Note: the PDK is modified. The flow below ran on ASAP7 with modified .lib files, in which the cells' delays, pin capacitances and power were randomly rescaled. The results are therefore not those of the original ASAP7. The other PDK files (.lef, .gds, wire RC) are unchanged.

**config.mk**
```make
export PLATFORM = asap7
export DESIGN_NAME = sum_block_accumulator
export DESIGN_NICKNAME = d
export VERILOG_FILES = /design/src/rtl/sum_block_accumulator.sv
export SDC_FILE = /design/constraint.sdc
export NUM_CORES = 1
export LEC_CHECK = 0
export ABC_AREA = 0
export BUFFER_PORTS_ARGS = -buffer_cell BUFx2_ASAP7_75t_R
export CELL_PAD_IN_SITES_DETAIL_PLACEMENT = 1
export CELL_PAD_IN_SITES_GLOBAL_PLACEMENT = 2
export CORE_MARGIN = 1.2
export CORE_UTILIZATION = 33
export CORNER = TC
export DETAILED_ROUTE_END_ITERATION = 10
export PLACE_DENSITY_LB_ADDON = 0.05
export SETUP_SLACK_MARGIN = 30.0
export SYNTH_ARGS = -nofsm -noshare
export SYNTH_HDL_FRONTEND = slang
export SYNTH_SLANG_ARGS = --single-unit
export TC_NLDM_LIB_FILES = /design/modified/asap7sc7p5t_AO_RVT_TT_nldm_211120.lib /design/modified/asap7sc7p5t_INVBUF_RVT_TT_nldm_220122.lib /design/modified/asap7sc7p5t_OA_RVT_TT_nldm_211120.lib /design/modified/asap7sc7p5t_SIMPLE_RVT_TT_nldm_211120.lib /design/modified/asap7sc7p5t_SEQ_RVT_TT_nldm_220123.lib
```
**constraint.sdc**
```tcl
# times in ps, capacitances in fF
create_clock -name clk -period 850 [get_ports clk]
set_input_delay 42.5 -clock clk [delete_from_list [all_inputs] [get_ports clk]]
set_output_delay 42.5 -clock clk [all_outputs]
set_load 2 [all_outputs]
```
**src/rtl/sum_block_accumulator.sv**
```systemverilog
// Accumulates BLOCK_LEN unsigned adder sums per block and holds the total for a valid/ready handshake.
// Optional ACC_SATURATE_EN: clamp the total to all-ones on carry instead of wrapping.
module sum_block_accumulator #(
  parameter int unsigned N         = 8,
  parameter int unsigned ACC_W     = 16,
  parameter int unsigned BLOCK_LEN = 8
) (
  input  logic             clk,
  input  logic             rst_n,
  input  logic             clear_i,
  input  logic             in_valid_i,
  output logic             in_ready_o,
  input  logic [N-1:0]     in_sum_i,
  output logic             out_valid_o,
  input  logic             out_ready_i,
  output logic [ACC_W-1:0] out_acc_o,
  output logic             out_ovf_o
);

  localparam int unsigned CNT_W = $clog2(BLOCK_LEN + 1);
  localparam int unsigned SUM_W = ACC_W + 1;

  typedef enum logic {
    ST_ACCUM = 1'b0,
    ST_HOLD  = 1'b1
  } state_e;

  state_e             state_q, state_d;
  logic [ACC_W-1:0]   acc_q, acc_d;
  logic [CNT_W-1:0]   cnt_q, cnt_d;
  logic               ovf_q, ovf_d;
  logic [SUM_W-1:0]   sum_ext;

  // One extra bit captures the carry out of the accumulator.
  assign sum_ext = SUM_W'(acc_q) + SUM_W'(in_sum_i);

  always_ff @(posedge clk or negedge rst_n) begin
    if (!rst_n) begin
      state_q <= ST_ACCUM;
      acc_q   <= '0;
      cnt_q   <= '0;
      ovf_q   <= 1'b0;
    end else begin
      state_q <= state_d;
      acc_q   <= acc_d;
      cnt_q   <= cnt_d;
      ovf_q   <= ovf_d;
    end
  end

  // Next-state: clear beats both the input accept and the output handshake.
  always_comb begin
    state_d = state_q;
    acc_d   = acc_q;
    cnt_d   = cnt_q;
    ovf_d   = ovf_q;
    if (clear_i) begin
      state_d = ST_ACCUM;
      acc_d   = '0;
      cnt_d   = '0;
      ovf_d   = 1'b0;
    end else begin
      case (state_q)
        ST_ACCUM: begin
          if (in_valid_i) begin
            cnt_d = cnt_q + CNT_W'(1);
            acc_d = sum_ext[ACC_W-1:0];
            if (sum_ext[ACC_W]) begin
              ovf_d = 1'b1;
`ifdef ACC_SATURATE_EN
              acc_d = {ACC_W{1'b1}};
`endif
            end
            if (cnt_q == CNT_W'(BLOCK_LEN - 1)) begin
              state_d = ST_HOLD;
            end
          end
        end
        ST_HOLD: begin
          if (out_ready_i) begin
            state_d = ST_ACCUM;
            acc_d   = '0;
            cnt_d   = '0;
            ovf_d   = 1'b0;
          end
        end
        default: state_d = ST_ACCUM;
      endcase
    end
  end

  assign in_ready_o  = (state_q == ST_ACCUM);
  assign out_valid_o = (state_q == ST_HOLD);
  assign out_acc_o   = acc_q;
  assign out_ovf_o   = ovf_q;

endmodule

```
**asap7_excerpts/config.mk**
```make
# Some lines of asap7/config.mk
# The design's config.mk overrides what is set with ?=.
export DONT_USE_CELLS          = *x1p*_ASAP7* *xp*_ASAP7*
export DONT_USE_CELLS          += SDF* ICG*
export MIN_ROUTING_LAYER       ?= M2
export MIN_CLK_ROUTING_LAYER   ?= M4
export MAX_ROUTING_LAYER       ?= M7
```
**asap7_excerpts/tech.lef**
```lef
# Some lines of asap7/lef/asap7_tech_1x_201209.lef
LAYER M1
  TYPE ROUTING ;
  DIRECTION VERTICAL ;
  PITCH 0.036 ;
  WIDTH 0.018 ;
END M1
LAYER M2
  TYPE ROUTING ;
  DIRECTION HORIZONTAL ;
  WIDTH 0.018 ;
  PITCH 0.045 0.036 ;
END M2
LAYER M3
  TYPE ROUTING ;
  DIRECTION VERTICAL ;
  PITCH 0.036 ;
  WIDTH 0.018 ;
END M3
LAYER M4
  TYPE ROUTING ;
  DIRECTION HORIZONTAL ;
  PITCH 0.048 ;
  WIDTH 0.024 ;
END M4
LAYER M5
  TYPE ROUTING ;
  DIRECTION VERTICAL ;
  PITCH 0.048 ;
  WIDTH 0.024 ;
END M5
LAYER M6
  TYPE ROUTING ;
  DIRECTION HORIZONTAL ;
  PITCH 0.064 ;
  WIDTH 0.032 ;
END M6
LAYER M7
  TYPE ROUTING ;
  DIRECTION VERTICAL ;
  PITCH 0.064 ;
  WIDTH 0.032 ;
  TYPE ROUTING ;
  DIRECTION VERTICAL ;
END M7
# Some lines of asap7/lef/asap7sc7p5t_28_R_1x_220121a.lef
SITE asap7sc7p5t
  CLASS CORE ;
  SIZE 0.054 BY 0.270 ;
END asap7sc7p5t
```
**asap7_excerpts/setRC.tcl**
```tcl
# Some lines of asap7/setRC.tcl
# Resistance in kohm and capacitance in fF, per um of wire. Final timing uses extracted values instead.
set_layer_rc -layer M2 -resistance 4.62311E-02 -capacitance 1.84542E-01
set_layer_rc -layer M3 -resistance 3.63251E-02 -capacitance 1.53955E-01
set_layer_rc -layer M4 -resistance 2.03083E-02 -capacitance 1.89434E-01
set_layer_rc -layer M5 -resistance 1.93005E-02 -capacitance 1.71593E-01
set_layer_rc -layer M6 -resistance 1.18619E-02 -capacitance 1.76146E-01
set_layer_rc -layer M7 -resistance 1.25311E-02 -capacitance 1.47030E-01
set_wire_rc -signal -resistance 3.23151E-02 -capacitance 1.73323E-01
set_wire_rc -clock -resistance 5.13971E-02 -capacitance 1.44549E-01
```
**asap7_excerpts/modified/cells.lib**
```liberty
/* modified .lib: these are not the original PDK's values */
/* Excerpt of the modified library that the flow read. Cells: for some kinds of gate, the type with
   the most instances after synthesis of the first run. Some cells of the worst setup path after
   synthesis of the first run are included. Delay tables are given for some arcs of that path, cut
   to the rows and columns near its slews and loads. Where several tables fit an arc's edges, the
   slowest sets its delay; tables that set no delay on this path are left out. Further tables are
   examples, with their first few index points only. All files have the units and conditions of the
   first. Other cells, attributes and tables are omitted. */
/* /design/modified/asap7sc7p5t_AO_RVT_TT_nldm_211120.lib (modified) */
library (asap7sc7p5t_AO_RVT_TT_nldm_211120) {
  delay_model : table_lookup;
  capacitive_load_unit (1,ff);
  leakage_power_unit : "1pW";
  time_unit : "1ps";
  voltage_unit : "1V";
  nom_voltage : 0.7;
  lu_table_template (delay_template_7x7_x1) {
    variable_1 : input_net_transition;
    variable_2 : total_output_net_capacitance;
  }
  power_lut_template (power_template_7x7_x1) {
    variable_1 : input_transition_time;
    variable_2 : total_output_net_capacitance;
  }
  cell (AO21x1_ASAP7_75t_R) {
    area : 0.08748;
    leakage_power () {
      value : 88.5731;
    }
    pin (Y) {
      direction : output;
      function : "(A1 * A2) + (B)";
      max_capacitance : 46.08;
      internal_power () {
        related_pin : "B";
        when : "(!A1 * !A2)";
        rise_power (power_template_7x7_x1) {
          index_1 ("5, 10");
          index_2 ("0.72, 1.44, 2.88");
          values ( \
            "0.0849005, 0.0883058, 0.0910938", \
            "0.0814061, 0.0846191, 0.0875095" \
          );
        }
      }
    }
    pin (A1) {
      direction : input;
      capacitance : 0.745074;
    }
    pin (A2) {
      direction : input;
      capacitance : 0.763827;
    }
    pin (B) {
      direction : input;
      capacitance : 0.764788;
    }
  }
  cell (AOI21x1_ASAP7_75t_R) {
    area : 0.11664;
    pin (Y) {
      direction : output;
      function : "(!A1 * !B) + (!A2 * !B)";
      max_capacitance : 23.04;
      timing () {
        related_pin : "B";
        timing_sense : negative_unate;
        timing_type : combinational;
        when : "(A1 * !A2)";
        cell_fall (delay_template_7x7_x1) {
          index_1 ("10, 20, 40");
          index_2 ("0.72, 1.44");
          values ( \
            "5.83175, 7.14756", \
            "7.57876, 9.324", \
            "9.93706, 12.3894" \
          );
        }
      }
    }
    pin (A1) {
      direction : input;
      capacitance : 1.49078;
    }
    pin (A2) {
      direction : input;
      capacitance : 1.29081;
    }
    pin (B) {
      direction : input;
      capacitance : 1.52006;
    }
  }
}
/* /design/modified/asap7sc7p5t_INVBUF_RVT_TT_nldm_220122.lib (modified) */
library (asap7sc7p5t_INVBUF_RVT_TT_nldm_211120) {
  lu_table_template (delay_template_7x7_x1) {
    variable_1 : input_net_transition;
    variable_2 : total_output_net_capacitance;
  }
  cell (BUFx2_ASAP7_75t_R) {
    area : 0.0729;
    leakage_power () {
      value : 121.419;
    }
    pin (Y) {
      direction : output;
      function : "A";
      max_capacitance : 92.16;
      timing () {
        related_pin : "A";
        timing_sense : positive_unate;
        timing_type : combinational;
        cell_fall (delay_template_7x7_x1) {
          index_1 ("10, 20, 40");
          index_2 ("1.44, 2.88, 5.76, 11.52");
          values ( \
            "15.5188, 17.883, 21.9358, 29.3884", \
            "18.3524, 20.6507, 24.6519, 32.1831", \
            "23.3089, 25.7346, 29.8034, 37.286" \
          );
        }
      }
    }
    pin (A) {
      direction : input;
      capacitance : 0.59305;
    }
  }
  cell (INVx1_ASAP7_75t_R) {
    area : 0.04374;
    leakage_power () {
      value : 30.6953;
    }
    pin (Y) {
      direction : output;
      function : "!A";
      max_capacitance : 46.08;
    }
    pin (A) {
      direction : input;
      capacitance : 0.762511;
    }
  }
  cell (INVx2_ASAP7_75t_R) {
    area : 0.05832;
    pin (Y) {
      direction : output;
      function : "!A";
      max_capacitance : 92.16;
      timing () {
        related_pin : "A";
        timing_sense : negative_unate;
        timing_type : combinational;
        cell_rise (delay_template_7x7_x1) {
          index_1 ("10, 20, 40");
          index_2 ("1.44, 2.88");
          values ( \
            "10.2664, 13.8724", \
            "13.7277, 18.3758", \
            "18.4374, 24.9035" \
          );
        }
      }
    }
    pin (A) {
      direction : input;
      capacitance : 1.46716;
    }
  }
}
/* /design/modified/asap7sc7p5t_OA_RVT_TT_nldm_211120.lib (modified) */
library (asap7sc7p5t_OA_RVT_TT_nldm_211120) {
  lu_table_template (delay_template_7x7_x1) {
    variable_1 : input_net_transition;
    variable_2 : total_output_net_capacitance;
  }
  cell (OA211x2_ASAP7_75t_R) {
    area : 0.11664;
    leakage_power () {
      value : 118.834;
    }
    pin (Y) {
      direction : output;
      function : "(A1 * B * C) + (A2 * B * C)";
      max_capacitance : 92.16;
      timing () {
        related_pin : "B";
        timing_sense : positive_unate;
        timing_type : combinational;
        when : "(A1 * A2 * C)";
        cell_fall (delay_template_7x7_x1) {
          index_1 ("10, 20");
          index_2 ("1.44, 2.88, 5.76");
          values ( \
            "43.0974, 47.8274, 55.3039", \
            "46.9589, 51.666, 59.1932" \
          );
        }
      }
    }
    pin (A1) {
      direction : input;
      capacitance : 0.453926;
    }
    pin (A2) {
      direction : input;
      capacitance : 0.480724;
    }
    pin (B) {
      direction : input;
      capacitance : 0.366245;
    }
    pin (C) {
      direction : input;
      capacitance : 0.376142;
    }
  }
}
/* /design/modified/asap7sc7p5t_SIMPLE_RVT_TT_nldm_211120.lib (modified) */
library (asap7sc7p5t_SIMPLE_RVT_TT_nldm_211120) {
  lu_table_template (delay_template_7x7_x1) {
    variable_1 : input_net_transition;
    variable_2 : total_output_net_capacitance;
  }
  power_lut_template (power_template_7x7_x1) {
    variable_1 : input_transition_time;
    variable_2 : total_output_net_capacitance;
  }
  cell (AND2x2_ASAP7_75t_R) {
    area : 0.08748;
    leakage_power () {
      value : 94.3652;
    }
    pin (Y) {
      direction : output;
      function : "(A * B)";
      max_capacitance : 92.16;
      timing () {
        related_pin : "A";
        timing_sense : positive_unate;
        timing_type : combinational;
        cell_rise (delay_template_7x7_x1) {
          index_1 ("5, 10");
          index_2 ("1.44, 2.88, 5.76");
          values ( \
            "16.2859, 19.289, 24.5067", \
            "17.3011, 20.2952, 25.5329" \
          );
        }
      }
    }
    pin (A) {
      direction : input;
      capacitance : 0.594491;
    }
    pin (B) {
      direction : input;
      capacitance : 0.647376;
    }
  }
  cell (MAJx2_ASAP7_75t_R) {
    area : 0.13122;
    leakage_power () {
      value : 137.649;
    }
    pin (Y) {
      direction : output;
      function : "(A * B) + (A * C) + (B * C)";
      max_capacitance : 92.16;
      timing () {
        related_pin : "A";
        timing_sense : positive_unate;
        timing_type : combinational;
        cell_rise (delay_template_7x7_x1) {
          index_1 ("5, 10");
          index_2 ("1.44, 2.88");
          values ( \
            "18.0994, 21.3111", \
            "19.3314, 22.5367" \
          );
        }
      }
    }
    pin (A) {
      direction : input;
      capacitance : 0.537856;
    }
    pin (B) {
      direction : input;
      capacitance : 1.01494;
    }
    pin (C) {
      direction : input;
      capacitance : 0.863109;
    }
  }
  cell (NAND2x1_ASAP7_75t_R) {
    area : 0.08748;
    leakage_power () {
      value : 64.7772;
    }
    pin (Y) {
      direction : output;
      function : "(!A) + (!B)";
      max_capacitance : 46.08;
      timing () {
        related_pin : "A";
        timing_sense : negative_unate;
        timing_type : combinational;
        cell_rise (delay_template_7x7_x1) {
          index_1 ("5, 10, 20");
          index_2 ("0.72, 1.44, 2.88");
          values ( \
            "12.245, 15.7427, 22.5649", \
            "14.2691, 17.8817, 24.6811", \
            "18.5858, 22.1303, 29.014" \
          );
        }
      }
    }
    pin (A) {
      direction : input;
      capacitance : 0.871361;
    }
    pin (B) {
      direction : input;
      capacitance : 0.871491;
    }
  }
  cell (NOR2x1_ASAP7_75t_R) {
    area : 0.08748;
    leakage_power () {
      value : 81.2422;
    }
    pin (Y) {
      direction : output;
      function : "(!A * !B)";
      max_capacitance : 46.08;
      timing () {
        related_pin : "A";
        timing_sense : negative_unate;
        timing_type : combinational;
        cell_rise (delay_template_7x7_x1) {
          index_1 ("5, 10");
          index_2 ("0.72, 1.44");
          values ( \
            "8.83134, 11.501", \
            "10.2621, 12.9529" \
          );
        }
      }
    }
    pin (A) {
      direction : input;
      capacitance : 0.921251;
    }
    pin (B) {
      direction : input;
      capacitance : 0.935806;
    }
  }
  cell (OR3x1_ASAP7_75t_R) {
    area : 0.08748;
    leakage_power () {
      value : 79.0292;
    }
    pin (Y) {
      direction : output;
      function : "(A) + (B) + (C)";
      max_capacitance : 46.08;
    }
    pin (A) {
      direction : input;
      capacitance : 0.680235;
    }
    pin (B) {
      direction : input;
      capacitance : 0.636021;
    }
    pin (C) {
      direction : input;
      capacitance : 0.63635;
    }
  }
  cell (OR4x1_ASAP7_75t_R) {
    area : 0.10206;
    pin (Y) {
      direction : output;
      function : "(A) + (B) + (C) + (D)";
      max_capacitance : 46.08;
      timing () {
        related_pin : "D";
        timing_sense : positive_unate;
        timing_type : combinational;
        cell_fall (delay_template_7x7_x1) {
          index_1 ("10, 20");
          index_2 ("1.44, 2.88, 5.76");
          values ( \
            "52.1785, 60.4259, 74.2413", \
            "54.5351, 62.7816, 76.5883" \
          );
        }
      }
    }
    pin (A) {
      direction : input;
      capacitance : 0.685601;
    }
    pin (B) {
      direction : input;
      capacitance : 0.634633;
    }
    pin (C) {
      direction : input;
      capacitance : 0.629944;
    }
    pin (D) {
      direction : input;
      capacitance : 0.652317;
    }
  }
  cell (TIEHIx1_ASAP7_75t_R) {
    area : 0.04374;
    leakage_power () {
      value : 0.701466;
    }
    pin (H) {
      direction : output;
      function : "1";
    }
  }
  cell (XNOR2x2_ASAP7_75t_R) {
    area : 0.16038;
    leakage_power () {
      value : 153.749;
    }
    pin (Y) {
      direction : output;
      function : "(A * B) + (!A * !B)";
      max_capacitance : 92.16;
      timing () {
        related_pin : "A";
        timing_sense : positive_unate;
        timing_type : combinational;
        when : "B";
        cell_rise (delay_template_7x7_x1) {
          index_1 ("5, 10");
          index_2 ("1.44, 2.88, 5.76");
          values ( \
            "15.6409, 18.2805, 22.8136", \
            "16.4655, 19.1048, 23.6388" \
          );
        }
      }
      internal_power () {
        related_pin : "B";
        when : "!A";
        rise_power (power_template_7x7_x1) {
          index_1 ("5, 10");
          index_2 ("1.44, 2.88");
          values ( \
            "0.587629, 0.597035", \
            "0.582878, 0.591894" \
          );
        }
      }
    }
    pin (A) {
      direction : input;
      capacitance : 0.914296;
    }
    pin (B) {
      direction : input;
      capacitance : 0.883927;
    }
  }
}
/* /design/modified/asap7sc7p5t_SEQ_RVT_TT_nldm_220123.lib (modified) */
library (asap7sc7p5t_SEQ_RVT_TT_nldm_220123) {
  lu_table_template (delay_template_7x7) {
    variable_1 : input_net_transition;
    variable_2 : total_output_net_capacitance;
  }
  power_lut_template (passive_power_template_7x1) {
    variable_1 : input_transition_time;
  }
  cell (DFFASRHQNx1_ASAP7_75t_R) {
    area : 0.37908;
    leakage_power () {
      value : 173.133;
    }
    pin (QN) {
      direction : output;
      function : "IQN";
      max_capacitance : 46.08;
      timing () {
        related_pin : "CLK";
        timing_sense : non_unate;
        timing_type : rising_edge;
        cell_fall (delay_template_7x7) {
          index_1 ("5, 10");
          index_2 ("1.44, 2.88, 5.76");
          values ( \
            "38.9491, 45.0348, 54.0324", \
            "40.1048, 46.1934, 55.1909" \
          );
        }
      }
    }
    pin (CLK) {
      direction : input;
      capacitance : 0.592511;
      internal_power () {
        when : "(!D * !RESETN * !SETN * !QN)";
        rise_power (passive_power_template_7x1) {
          index_1 ("5, 10");
          values ( \
            "0.272354, 0.26939" \
          );
        }
      }
    }
    pin (D) {
      direction : input;
      capacitance : 0.718949;
    }
    pin (RESETN) {
      direction : input;
      capacitance : 0.946931;
    }
    pin (SETN) {
      direction : input;
      capacitance : 1.3817;
    }
    ff (IQN,IQNN) {
      clear : "!SETN";
      clocked_on : "CLK";
      next_state : "!D";
      preset : "!RESETN";
    }
  }
}
```
Results with the modified .lib:
; ---- Yosys cells after proc, flatten, opt, wreduce, memory -nomap -nowiden
; Cells that the tools add are included.
[classes]
div = 0
n_mux = 18
multipliers = 0
addsub = 2
order_cmp = 0
reduce_logical = 2
shifts = 0
eq_ne = 4
bitwise_logic = 1
[ops]
columns = operator, n
row1 = $mux 16, 3
row2 = $pmux 16 s2, 1
row3 = $add 16x8->17, 1
row4 = $mux 4, 3
row5 = $mux 1, 8
row6 = $pmux 4 s2, 1
row7 = $ne 3x3->1 const B, 2
row8 = $add 4x1->4 const B, 1
row9 = $eq 4x3->1 const B, 1
row10 = $pmux 1 s2, 2
row11 = $ne 3x2->1 const B, 1
row12 = $reduce_and 3->1, 1
row13 = $reduce_and 2->1, 1
row14 = $not 1->1, 1
[totals]
mem_bits_ro = 0
register_bits = 22
latch_bits = 0
ramBits = 0
in_bits = 13
memories = 0
output_inout_bits = 19
word_cells = 31

; ---- Longest topological paths before layout
; Gate-level depths: netlist of the first run.
[logic_depth]
depth_word = 5
ltp_mapped = 10
mapped_depth_nobuf = 7

; ---- Least setup slack after synthesis of the first run
; Ideal clock, no wire load.
[synth_path]
path_type = reg-to-reg
startpoint = register state_q (netlist: out_valid_o)
endpoint = register acc_q[13] (netlist: out_acc_o[13])
t_arrival_ps = 292.2
stages_incl_launch_ff = 10
path_slack_ps = 552.7
period_less_slack_ps = 297.3
setup_ps = 5.1
cell_sequence = DFFASRHQNx1 BUFx2 INVx2 AO21x1 BUFx2 AOI21x1 OR4x1 OR3x1 OA211x2 BUFx2
[synth_between]
elab_chain_cells = 3
word_cells_on_any_way = 6
classes_between = eq/ne: 2 / mux: 2 / bitwise: 1 / reduce/logical: 1
[synth_lines]
columns = element, line
row1 = start: declaration, 28  ; state_e state_q, state_d;
row2 = start signal: assignment, 44  ; state_q <= state_d;
row3 = $not 1->1, --
row4 = $pmux 16 s2 or $ne 3x3->1 (tied branches), --
row5 = $mux 16 or $reduce_and 2->1 (tied branches), --
row6 = end signal: assignment, 40  ; acc_q <= '0;
row7 = end signal: assignment, 45  ; acc_q <= acc_d;
row8 = end: declaration, 29  ; logic [ACC_W-1:0] acc_q, acc_d;
; Several ways; a longest one is shown, not always the timed one.
; A chain may end at the register's enable or synchronous reset.

; ---- Worst setup path after layout of the first run
[layout_path]
startpoint = register state_q (netlist: out_valid_o)
endpoint = register state_q (netlist: out_valid_o)
[layout_between]
elab_chain_cells = 3
[layout_lines]
columns = element, line
row1 = $not 1->1, --
row2 = $pmux 1 s2 *, 63  ; case (state_q)
row3 = $mux 1 *, 57  ; if (clear_i) begin
row4 = net state_d, 28
; The timed path passes the listed nets; every way through them passes the cells marked *.

; ---- Cells and area after synthesis of the first run, for the excerpt's cell types
[synth_cell_usage]
columns = cell_type, n, area_um2
row1 = DFFASRHQNx1, 22, 8.340
row2 = AO21x1, 20, 1.750
row3 = INVx1, 20, 0.875
row4 = AND2x2, 11, 0.962
row5 = XNOR2x2, 8, 1.283
row6 = OA211x2, 8, 0.933
row7 = OR3x1, 7, 0.612
row8 = BUFx2, 7, 0.510
row9 = NOR2x1, 6, 0.525
row10 = NAND2x1, 5, 0.437
row11 = MAJx2, 4, 0.525
row12 = AOI21x1, 4, 0.467
row13 = OR4x1, 4, 0.408
row14 = INVx2, 2, 0.117
row15 = TIEHIx1, 1, 0.044
row16 = other types (17), 45, 5.482
row17 = all cells, 174, 23.270

; ---- Slew, load and delay along the worst setup path after synthesis of the first run
; Ideal clock, no wire load.
[synth_launch]
path_type = reg-to-reg
launch_clock_arrival_ps = 0.0
[synth_path_arcs]
columns = cell_type, arc, edge_in_out, input_slew_ps, load_fF, cell_delay_ps, out_arrival_ps
row1 = DFFASRHQNx1, CLK->QN, rise->fall, 0.0, 2.59, 42.7, 42.7
row2 = BUFx2, A->Y, fall->fall, 24.2, 6.29, 26.4, 69.1
row3 = INVx2, A->Y, fall->rise, 19.7, 2.75, 17.8, 86.9
row4 = AO21x1, A1->Y, rise->rise, 20.6, 0.59, 13.7, 100.5
row5 = BUFx2, A->Y, rise->rise, 7.1, 7.00, 22.9, 123.5
row6 = AOI21x1, B->Y, rise->fall, 26.4, 1.25, 9.8, 133.3
row7 = OR4x1, D->Y, fall->fall, 11.9, 2.05, 56.1, 189.4
row8 = OR3x1, C->Y, fall->fall, 29.2, 1.09, 43.4, 232.8
row9 = OA211x2, B->Y, fall->fall, 18.7, 0.59, 43.7, 276.5
row10 = BUFx2, A->Y, fall->fall, 14.9, 0.72, 15.7, 292.2
[synth_capture]
t_arrival_ps = 292.2
t_required_ps = 844.9
path_slack_ps = 552.7

Results with the modified .lib:
==> flow_summary_export.csv, run 1 <==
group,metric,value,unit
layout,final_nets,236,
routing,m2_length,214,µm
routing,initialDrtViolationCount,33,
layout,area_growth,19.61,%
synthesis,ys_seq_area_frac,0.3584,
setup_path,worstReg2RegStart,"out_valid_o",
synthesis,synth-seq-cells,22,
place,place.gp.congestion,0.5613,
setup_path,regToRegSetupSlack,508,ps
timing,slew_viol_final,0,
setup_path,crit_family,"simple AND/OR/NAND/NOR gates",
setup_path,cp_num_buf_inv,0,
timing,setup_violations,0,
synthesis,ys_async_sr_fraction,1.000,
timing,setup_tns,0,ps
global_route,grt_max_degree,23,
die,core-area,67.36,µm²
pwr,leakagePower,13.75,nW
setup_path,cp_max_fo,11,
run,maxCapViolations,0,
timing,worstMarginPinSlew,135.4,ps
global_route,first_global_vias,1743,
synthesis,synthCells,174,
die,die_y,10.80,µm
timing,finalHoldViolations,0,
timing,rsz0062_at_grt,"false",
routing,route.m3.wl,243,µm
setup_path,worstSetupStartpointType,"flip-flop",
setup_path,worst_ep_arrival_time,373,ps
place,hpwlAfterDp,403.1,µm
setup_path,path_common_cell,"NAND2x1",
timing,skew,5.058,ps
cts,hold_buffers,0,
timing,slew_headroom,0.5768,
cts,ctsResizeCount,0,
routing,viasPerCell,6.174,
routing,routedWlPerCell,1.823,µm
die,start_util,0.3455,
synthesis,ys_types,32,
cts,cts_setup_buffers,0,
layout,nFillCells,444,
setup_path,crit_chain,"OR3x1 > NAND2x1 > NAND2x1 > OR4x1 > NAND2x1",
pwr,p_per_area,3916,nW/µm²
cts,cts_buffer_depth,2,
setup_path,worstSetupStartpoint,"out_valid_o",
cts,path_clk_slew,39,ps
synthesis,ys.flop_type,"DFFASRHQNx1",
layout,fin_area,27.83,µm²
routing,drcViolationCount,0,
routing,route.vias.total,1741,
setup_path,cp.required,881,ps
setup_path,end_kind,"flip-flop",
timing,fmaxAchievable,2.925,GHz
outcome,status,"complete, no violations",
routing,routed_wl,514,µm
cts,cts_sinks,22,
hold_path,hp-class,"in -> async",
synthesis,syn_avg_cell_area,0.1337,µm²
cts,clk_latency,42,ps
synthesis,yosysWarnings,1,
place,io_buffers,31,
cts,htreeDepth,1,
layout,diodes,0,
setup_path,cp_slowest_cell,"OR4x1",
die,die_x,10.80,µm
global_route,grt.overflow.total,0,
routing,wl_m4,38,µm
pwr,ir_worst_vdd,1.038,mV
setup_path,crit_type,"reg -> reg",
timing,min_period,341.9,ps
die,die_area,116.6,µm²
place,placed_area,27.54,µm²
synthesis,netlist_area,23.27,µm²
routing,drtPass1Iterations,4,
cts,cts_root_buf,"BUFx2",
layout,drive_gt1_frac,0.3739,
timing,post-route-period-util,0.4022,
cts,cts_buffers,3,
global_route,grt_first_pass_wirelength,843,µm
die,ioPinCount,32,
setup_path,max_stage_delay,74,ps
cts,cts_tree,"built",
die,rows,30,
routing,antenna_left,0,
global_route,track_usage,0.05688,
==> final timing paths <==
path / to / cells past startpoint
min in group clk: out_acc_o[0] / 3
max: out_valid_o / 5
min: out_acc_o[5] / 1
max in group asynchronous: out_acc_o[9] / 1
min reg2reg: out_acc_o[15] / 1
max reg2reg: out_valid_o / 5
==> layer usage <==
metal / vias to the layer above / global-route usage / part of all wire
M2: 969 / 0.1301 / 0.42
M6: 0 / 0 / 0
M1: 678 / - / -
M7: - / 0 / 0
M4: 18 / 0.01736 / 0.074
M5: 0 / 0.01874 / 0.033
M3: 76 / 0.1105 / 0.47
==> synth_stat cells, drive strengths merged (3+ instances only) <==
| cell | number | share of area |
|---|---|---|
| MAJ | 4 | 0.023 |
| OA21 | 4 | 0.018 |
| AND3 | 11 | 0.041 |
| NOR2 | 6 | 0.023 |
| DFFASRHQN | 22 | 0.36 |
| BUF | 8 | 0.028 |
| AOI21 | 4 | 0.020 |
| XOR2 | 3 | 0.021 |
| OA211 | 8 | 0.040 |
| AND2 | 11 | 0.041 |
| AO21 | 20 | 0.075 |
| INV | 24 | 0.050 |
| OR4 | 4 | 0.018 |
| AND5 | 3 | 0.015 |
| OR3 | 7 | 0.026 |
| NAND2 | 5 | 0.019 |
| XNOR2 | 8 | 0.055 |
| OAI21 | 7 | 0.035 |
==> worst reg2reg max path: stages, from the launching register on <==
cell and delay, ps:
DFFASRHQNx1 65, OR3x1 57, NAND2x1 48, NAND2x1 64
OR4x1 77, NAND2x1 20
==> through the flow <==
stage,cells,setup slack (ps),power (W),util,hold slack (ps)
floorplan,195,552.7,0.00008184,-,28.32
global placement,278,514.7,0.00009256,0.4089,40.93
detailed placement,278,509.7,0.00009266,0.4089,41.54
CTS,282,509.6,0.0001099,0.4132,17.89
global route,282,498.0,0.0001139,0.4132,17.91
finish,282,508.1,0.0001090,0.4132,15.46
==> cells by family (layout without fill, tap and decap cells) <==
logic type | count (synthesis) | in the layout | synth area share
and+or+nand+nor | 51 | 51 | 0.2018
AOI/OAI and AO/OA | 53 | 53 | 0.2613
DFF | 22 | 22 | 0.3584
xor gates and xnor gates | 11 | 11 | 0.07581
other | 1 | 22 | 0.001880
adders and majority gates | 4 | 4 | 0.02256
buffers and inverters | 32 | 59 | 0.07832
==> flip-flops by register name (all words and copies together) (netlist names) <==
register,count
out_valid_o,1
out_acc_o,16
out_ovf_o,1
cnt_q,4
==> power by group <==
part / total, W / switching [W] / internal, W
Combinational: 0.0000572 / 0.0000297 / 0.0000274
Sequential: 0.0000344 / 0.00000671 / 0.0000276
Clock: 0.0000174 / 0.0000124 / 0.00000501
==> placed cells by master (no fill, tap or decap) <==
cell / count
OA21x2: 4
XOR2x2: 3
OR3x1: 7
AND3x1: 11
AOI21x1: 4
AND2x2: 11
AOI211x1: 2
OR2x2: 2
AO222x2: 1
INVx3: 1
TIEHIx1: 22
OA22x2: 1
OA211x2: 8
AO211x2: 2
NOR2x1: 6
INVx4: 2
AOI22x1: 2
OAI21x1: 7
NAND2x1: 5
INVx1: 20
AND5x1: 3
AO21x1: 20
DFFASRHQNx1: 22
XNOR2x2: 8
AO221x1: 1
NOR3x1: 1
MAJx2: 4
AND4x1: 1
INVx2: 2
OR4x1: 4
AO22x1: 1
BUFx2: 34
==> final cells by class <==
type | instances | area, µm² | area share
tap | 60 | 1.750 | 0.06286
tie | 22 | 0.9623 | 0.03457
inverter | 24 | 1.166 | 0.04191
multi-input combinational | 119 | 13.06 | 0.4694
sequential | 22 | 8.340 | 0.2996
clock inverter | 1 | 0.07290 | 0.002619
clock buffer | 3 | 0.2187 | 0.007858
timing repair buffer | 31 | 2.260 | 0.08119
Note: power is estimated with default switching activity, not from simulation.
==> run 2, diff against run 1 <==
clock period = 330 ps   (was 850 ps; I/O delays follow)
Results with the modified .lib:
==> run 2 against run 1 <==
Against the previous run:
- flip-flop and latch count did not move
- first-iteration DRC count fell by 52%
- fmax rose by 17%
- hold slack got worse by 13 ps
- die area did not move
- global-route usage rose by 0.055 points
- non-clock buffer count rose by 13
- largest cell class unchanged
- clock-buffer cell count did not move
- wire length rose by 4.5%
- worst setup slack got worse by 470 ps
- highest routed layer unchanged
==> flow_summary_export.csv, run 2 (same netlist as run 1, synthesis figures left out) <==
group,metric,value,unit
timing,slew_headroom,0.7012,
die,die_x,10.80,µm
setup_path,crit_type,"reg -> reg",
cts,clk_latency,40,ps
setup_path,end_kind,"flip-flop",
global_route,grtUsagem3,0.1122,
global_route,busiest_layer,"M2",
die,start_util,0.3455,
pwr,p_per_area,10330,nW/µm²
routing,route.vias.total,1808,
timing,worstMarginPinSlew,95.61,ps
layout,fin_area,29.00,µm²
setup_path,worstSetupStartpointType,"flip-flop",
place,place.gp.congestion,0.5368,
die,rows,30,
outcome,status,"complete, no violations",
layout,largest_register_ffs,16,
routing,antenna_left,0,
cts,path_clk_slew,35,ps
global_route,grt_first_pass_wirelength,832,µm
global_route,track_usage,0.05743,
cts,htreeDepth,1,
timing,rsz0062_at_grt,"false",
place,io_buffers,31,
hold_path,hp-class,"in -> reg",
routing,routed_wl,537,µm
die,die_y,10.80,µm
cts,cts_sinks,22,
timing,post-route-period-util,0.8830,
global_route,grt_use_m2,0.1313,
timing,finalHoldViolations,0,
timing,min_period,291.4,ps
die,die_area,116.6,µm²
place,placed_area,28.12,µm²
layout,area_growth,24.62,%
run,maxCapViolations,0,
setup_path,cp.required,357,ps
layout,layout.cells.non_filler,294,
cts,cts_buffer_depth,2,
place,dp.cells,284,
cts,cts_root_buf,"BUFx2",
setup_path,worst_ep_arrival_time,319,ps
layout,layout_common_cells,"BUFx2, DFFASRHQNx1, TIEHIx1",
routing,viasPerCell,6.150,
timing,slew_viol_final,0,
layout,final_common_cell,"BUFx2",
pwr,leakagePower,15.27,nW
timing,skew,4.609,ps
timing,fmaxAchievable,3.432,GHz
cts,cts_buffers,3,
place,hpwlAfterDp,412.5,µm
cts,cts_tree,"built",
routing,routedWlPerCell,1.827,µm
setup_path,cp_max_fo,7,
layout,nFillCells,463,
global_route,gr-usage-m4,0.01949,
global_route,grt.overflow.total,0,
layout,diodes,0,
global_route,grt_max_degree,23,
routing,drcViolationCount,0,
layout,drive_gt1_frac,0.4060,
pwr,ir_worst_vdd,2.299,mV
die,ioPinCount,32,
routing,drtPass1Iterations,2,
routing,initialDrtViolationCount,16,
timing,hold_ws,2.685,ps
timing,setup_violations,0,
die,core-area,67.36,µm²
global_route,first_global_vias,1739,
timing,setup_tns,0,ps
layout,final_nets,249,
## run 2: cell types whose count changed in the layout (fill, tap and decap cells not counted)
| cell | delta |
|---|---|
| BUFx2 | +1 |
| BUFx3 | +10 |
| BUFx6f | +2 |
| INVx3 | -1 |
## run 2: final timing paths
kind,endpoint,startpoint,slack [ps],depth (start not counted)
setup / recovery,out_acc_o[13],out_acc_o[2],39,8
hold / removal,out_acc_o[0],in_sum_i[0],3,3
setup reg to reg,out_acc_o[13],out_acc_o[2],39,8
hold reg to reg,out_acc_o[15],out_acc_o[15],39,1
max in group asynchronous,cnt_q[3],rst_n,303,2
min in group asynchronous,out_acc_o[5],rst_n,4,2
## run 2: timing repair
item,in CTS,in global routing
hold buffers,1,0
endpoints found under the hold margin,22,0
resized for setup,0,1
setup buffers,0,6
endpoints found under the setup margin,0,2
## run 2: through the flow
stage	total power, W	util	worst slack, ps
6_report	0.0002995	0.4305	38.59
3_3_place_gp	0.0002420	0.4175	45.93
5_1_grt	0.0003137	0.4305	29.62
3_5_place_dp	0.0002434	0.4175	42.43
2_1_floorplan	0.0002108	-	32.71
4_1_cts	0.0002843	0.4219	38.58
## run 2: layout make-up
class	instances	area, µm²	share of cell area
Multi-Input combinational cell	119	13.06	0.4505
Sequential cell	22	8.340	0.2876
Timing Repair Buffer	44	3.499	0.1207
Tap cell	60	1.750	0.06033
Inverter	24	1.166	0.04022
Tie cell	22	0.9623	0.03318
Clock buffer	3	0.2187	0.007541
## run 2: metal layers
metal / routed length, µm / part of all wire
M2: 226 / 0.42
M3: 262 / 0.49
M4: 33 / 0.061
M5: 14 / 0.026
M6: 0 / 0
M7: 0 / 0
## run 2: critical path, cell delays in order, from the launching register on
cell and delay (ps):
DFFASRHQNx1 54, INVx4 16, AO222x2 29, OA211x2 47, BUFx6f 18, MAJx2 28
AOI21x1 21, OR3x1 32, OA211x2 33
## run 2: power by group
group / internal, W / switching, W / leakage (nW)
combinational: 0.0000898 / 0.0000820 / 13.1
clock: 0.0000116 / 0.0000285 / 0.182
sequential: 0.0000713 / 0.0000163 / 1.98
total: 0.000173 / 0.000127 / 15.3
==> run 3, diff against run 2 <==
ABC_AREA = 1   (was 0)
Results with the modified .lib:
==> run 3 against run 2 <==
Against the previous run:
- via count shrank 0.61%
- core utilization shrank 2.7 points
- final cell count grew 8.8%
- register-to-register slack gained 45 ps
- critical endpoint is now out_acc_o[0]
- largest power group unchanged
==> flow_summary_export.csv, run 3 <==
group,metric,value,unit
synthesis,netlist_area,25.50,µm²
timing,worst_slack,83.80,ps
die,die_x,11.19,µm
synthesis,synthTopCellsByArea,"DFFASRHQNx1, NOR2x1, AOI21x1",
timing,skew,4.369,ps
cts,path_clk_slew,40,ps
layout,largest_register_ffs,16,
synthesis,synth-seq-cells,22,
place,placed_area,30.14,µm²
cts,hold_buffers,1,
routing,drtPass1Iterations,3,
place,hpwlAfterDp,421.5,µm
pwr,ir_worst_vdd,2.004,mV
layout,final_nets,270,
outcome,status,"complete, no violations",
routing,route.vias.total,1797,
die,core-area,75.58,µm²
setup_path,cp_slowest_cell,"DFFASRHQNx1",
setup_path,worst_ep_arrival_time,274,ps
cts,cts_setup_buffers,0,
synthesis,synthCells,201,
cts,cts_root_buf,"BUFx2",
routing,drcViolationCount,0,
cts,cts_buffer_depth,2,
setup_path,r2r_cells,6,
die,die_area,125.2,µm²
routing,initialDrtViolationCount,34,
layout,drive_gt1_frac,0.3359,
synthesis,yosys.area_share.simple,0.2676,
routing,antenna_left,0,
layout,layout_common_cells,"BUFx2, INVx1, NOR2x1",
synthesis,ys.flop_type,"DFFASRHQNx1",
place,dp_slack,86.18,ps
layout,area_growth,19.61,%
synthesis,yosysWarnings,1,
global_route,grt.overflow.total,0,
setup_path,cp_max_fo,10,
setup_path,cp.required,357,ps
timing,min_period,246.2,ps
global_route,track_usage,0.05346,
synthesis,synth_comb_area_leader,"simple AND/OR/NAND/NOR gates",
setup_path,crit_chain,"INVx4 > AO21x1 > AO21x2 > INVx5 > OA21x2 > AOI211x1",
timing,slew_headroom,0.6951,
routing,route.m3.wl,246,µm
routing,m2_length,237,µm
routing,top_layer_used,"M5",
timing,setup_violations,0,
synthesis,synth_top_area_frac,0.3270,
die,ioPinCount,32,
setup_path,regToRegSetupSlack,84,ps
timing,post-route-period-util,0.7460,
synthesis,synthTopCellsByCount,"INVx1, NOR2x1, DFFASRHQNx1",
synthesis,ys_types,30,
synthesis,syn_avg_cell_area,0.1269,µm²
synthesis,ys_async_sr_fraction,1.000,
run,maxCapViolations,0,
die,die_y,11.19,µm
synthesis,synth_xor_area_frac,0.08805,
setup_path,max_stage_delay,56,ps
die,start_util,0.3374,
pwr,leakagePower,15.61,nW
routing,routed_wl,525,µm
timing,setup_tns,0,ps
layout,nFillCells,511,
cts,clk_latency,41,ps
setup_path,crit_family,"compound AO/OA/AOI/OAI gates",
timing,finalHoldViolations,0,
global_route,grt_max_degree,23,
timing,slew_viol_final,0,
global_route,grt_first_pass_wirelength,856,µm
pwr,p_per_area,6759,nW/µm²
timing,worstMarginPinSlew,97.58,ps
layout,diodes,0,
cts,ctsResizeCount,0,
synthesis,synth-compound-area-share,0.2236,
die,rows,32,
place,io_buffers,31,
timing,fmaxAchievable,4.062,GHz
hold_path,hp-class,"in -> async",
pwr,totalPowerFinal,0.0002062,W
cts,cts_buffers,3,
timing,rsz0062_at_grt,"false",
routing,viasPerCell,5.616,
global_route,first_global_vias,1784,
synthesis,ys_seq_area_frac,0.3270,
synthesis,synthAdderAreaFrac,0,
setup_path,cp_num_buf_inv,2,
setup_path,worstSetupStartpointType,"flip-flop",
routing,wl_m4,19,µm
setup_path,worstReg2RegStart,"out_valid_o",
routing,routedWlPerCell,1.641,µm
cts,htreeDepth,1,
layout,fin_area,30.50,µm²
layout,final_common_cell,"BUFx2",
cts,cts_tree,"built",
cts,cts_sinks,22,
setup_path,crit_type,"reg -> reg",
setup_path,end_kind,"flip-flop",
place,place.gp.congestion,0.5508,
synthesis,yosys.area.top_type,"DFFASRHQNx1",
setup_path,r2r_end,"out_acc_o[0]",
## run 3: cell types whose count changed after synthesis, moves of 5 or more
cell	delta
NOR2x1	+23
INVx1	+9
BUFx2	-7
AOI21x1	+11
OAI21x1	-7
OR3x1	-6
NAND2x1	+6
INVx2	+5
NOR2x2	+5
OA211x2	-8
XOR2x2	+7
## run 3: worst max-delay path by stage
stage          cells after the start             to        start  slack (ps)
3_3_place_gp                       6   out_acc_o[0]  out_valid_o          88
5_1_grt                            6   out_acc_o[0]  out_valid_o          75
4_1_cts                            6   out_acc_o[0]  out_valid_o          82
6_report                           6   out_acc_o[0]  out_valid_o          84
2_1_floorplan                      8  out_acc_o[15]  out_valid_o         111
3_5_place_dp                       6   out_acc_o[0]  out_valid_o          86
## run 3: layer usage
| metal | GRT usage | up-vias |
|---|---|---|
| M1 | - | 726 |
| M2 | 0.1234 | 994 |
| M3 | 0.1074 | 53 |
| M4 | 0.01163 | 24 |
| M5 | 0.01673 | 0 |
| M6 | 0 | 0 |
| M7 | 0 | - |
## run 3: power breakdown
part           switching [W]  leakage [nW]  internal, W
Clock              0.0000325         0.228    0.0000129
Combinational      0.0000504          13.4    0.0000417
Sequential        0.00000803          1.96    0.0000607
Total              0.0000909          15.6     0.000115
## run 3: logic make-up after synthesis
kind of cell / count (synthesis)
other cells: 1
buf+inv: 41
xor+xnor: 14
compound gates: 52
simple gates: 71
flops: 22
## run 3: worst register-to-register path: stages, from the launching register on
cell	delay, ps
DFFASRHQNx1	56
INVx4	16
AO21x1	41
AO21x2	42
INVx5	30
OA21x2	36
AOI211x1	11
## run 3: area by class of cell
type | count | area (µm²) | share of cell area
well taps | 64 | 1.866 | 0.06119
clock inverters | 1 | 0.07290 | 0.002390
flip-flops and latches | 22 | 8.340 | 0.2734
repair buffers | 32 | 2.333 | 0.07648
inverters | 39 | 1.939 | 0.06358
tie cells | 22 | 0.9623 | 0.03155
multi-input cells | 137 | 14.77 | 0.4842
clock buffers | 3 | 0.2187 | 0.007170
## run 3: metrics by stage
step,hold slack (ps),utilization,std cells
floorplan,2.321,-,222
global placement,41.51,0.3987,315
detailed placement,41.69,0.3987,315
CTS,2.063,0.4035,320
global route,2.698,0.4035,320
finish,1.322,0.4035,320
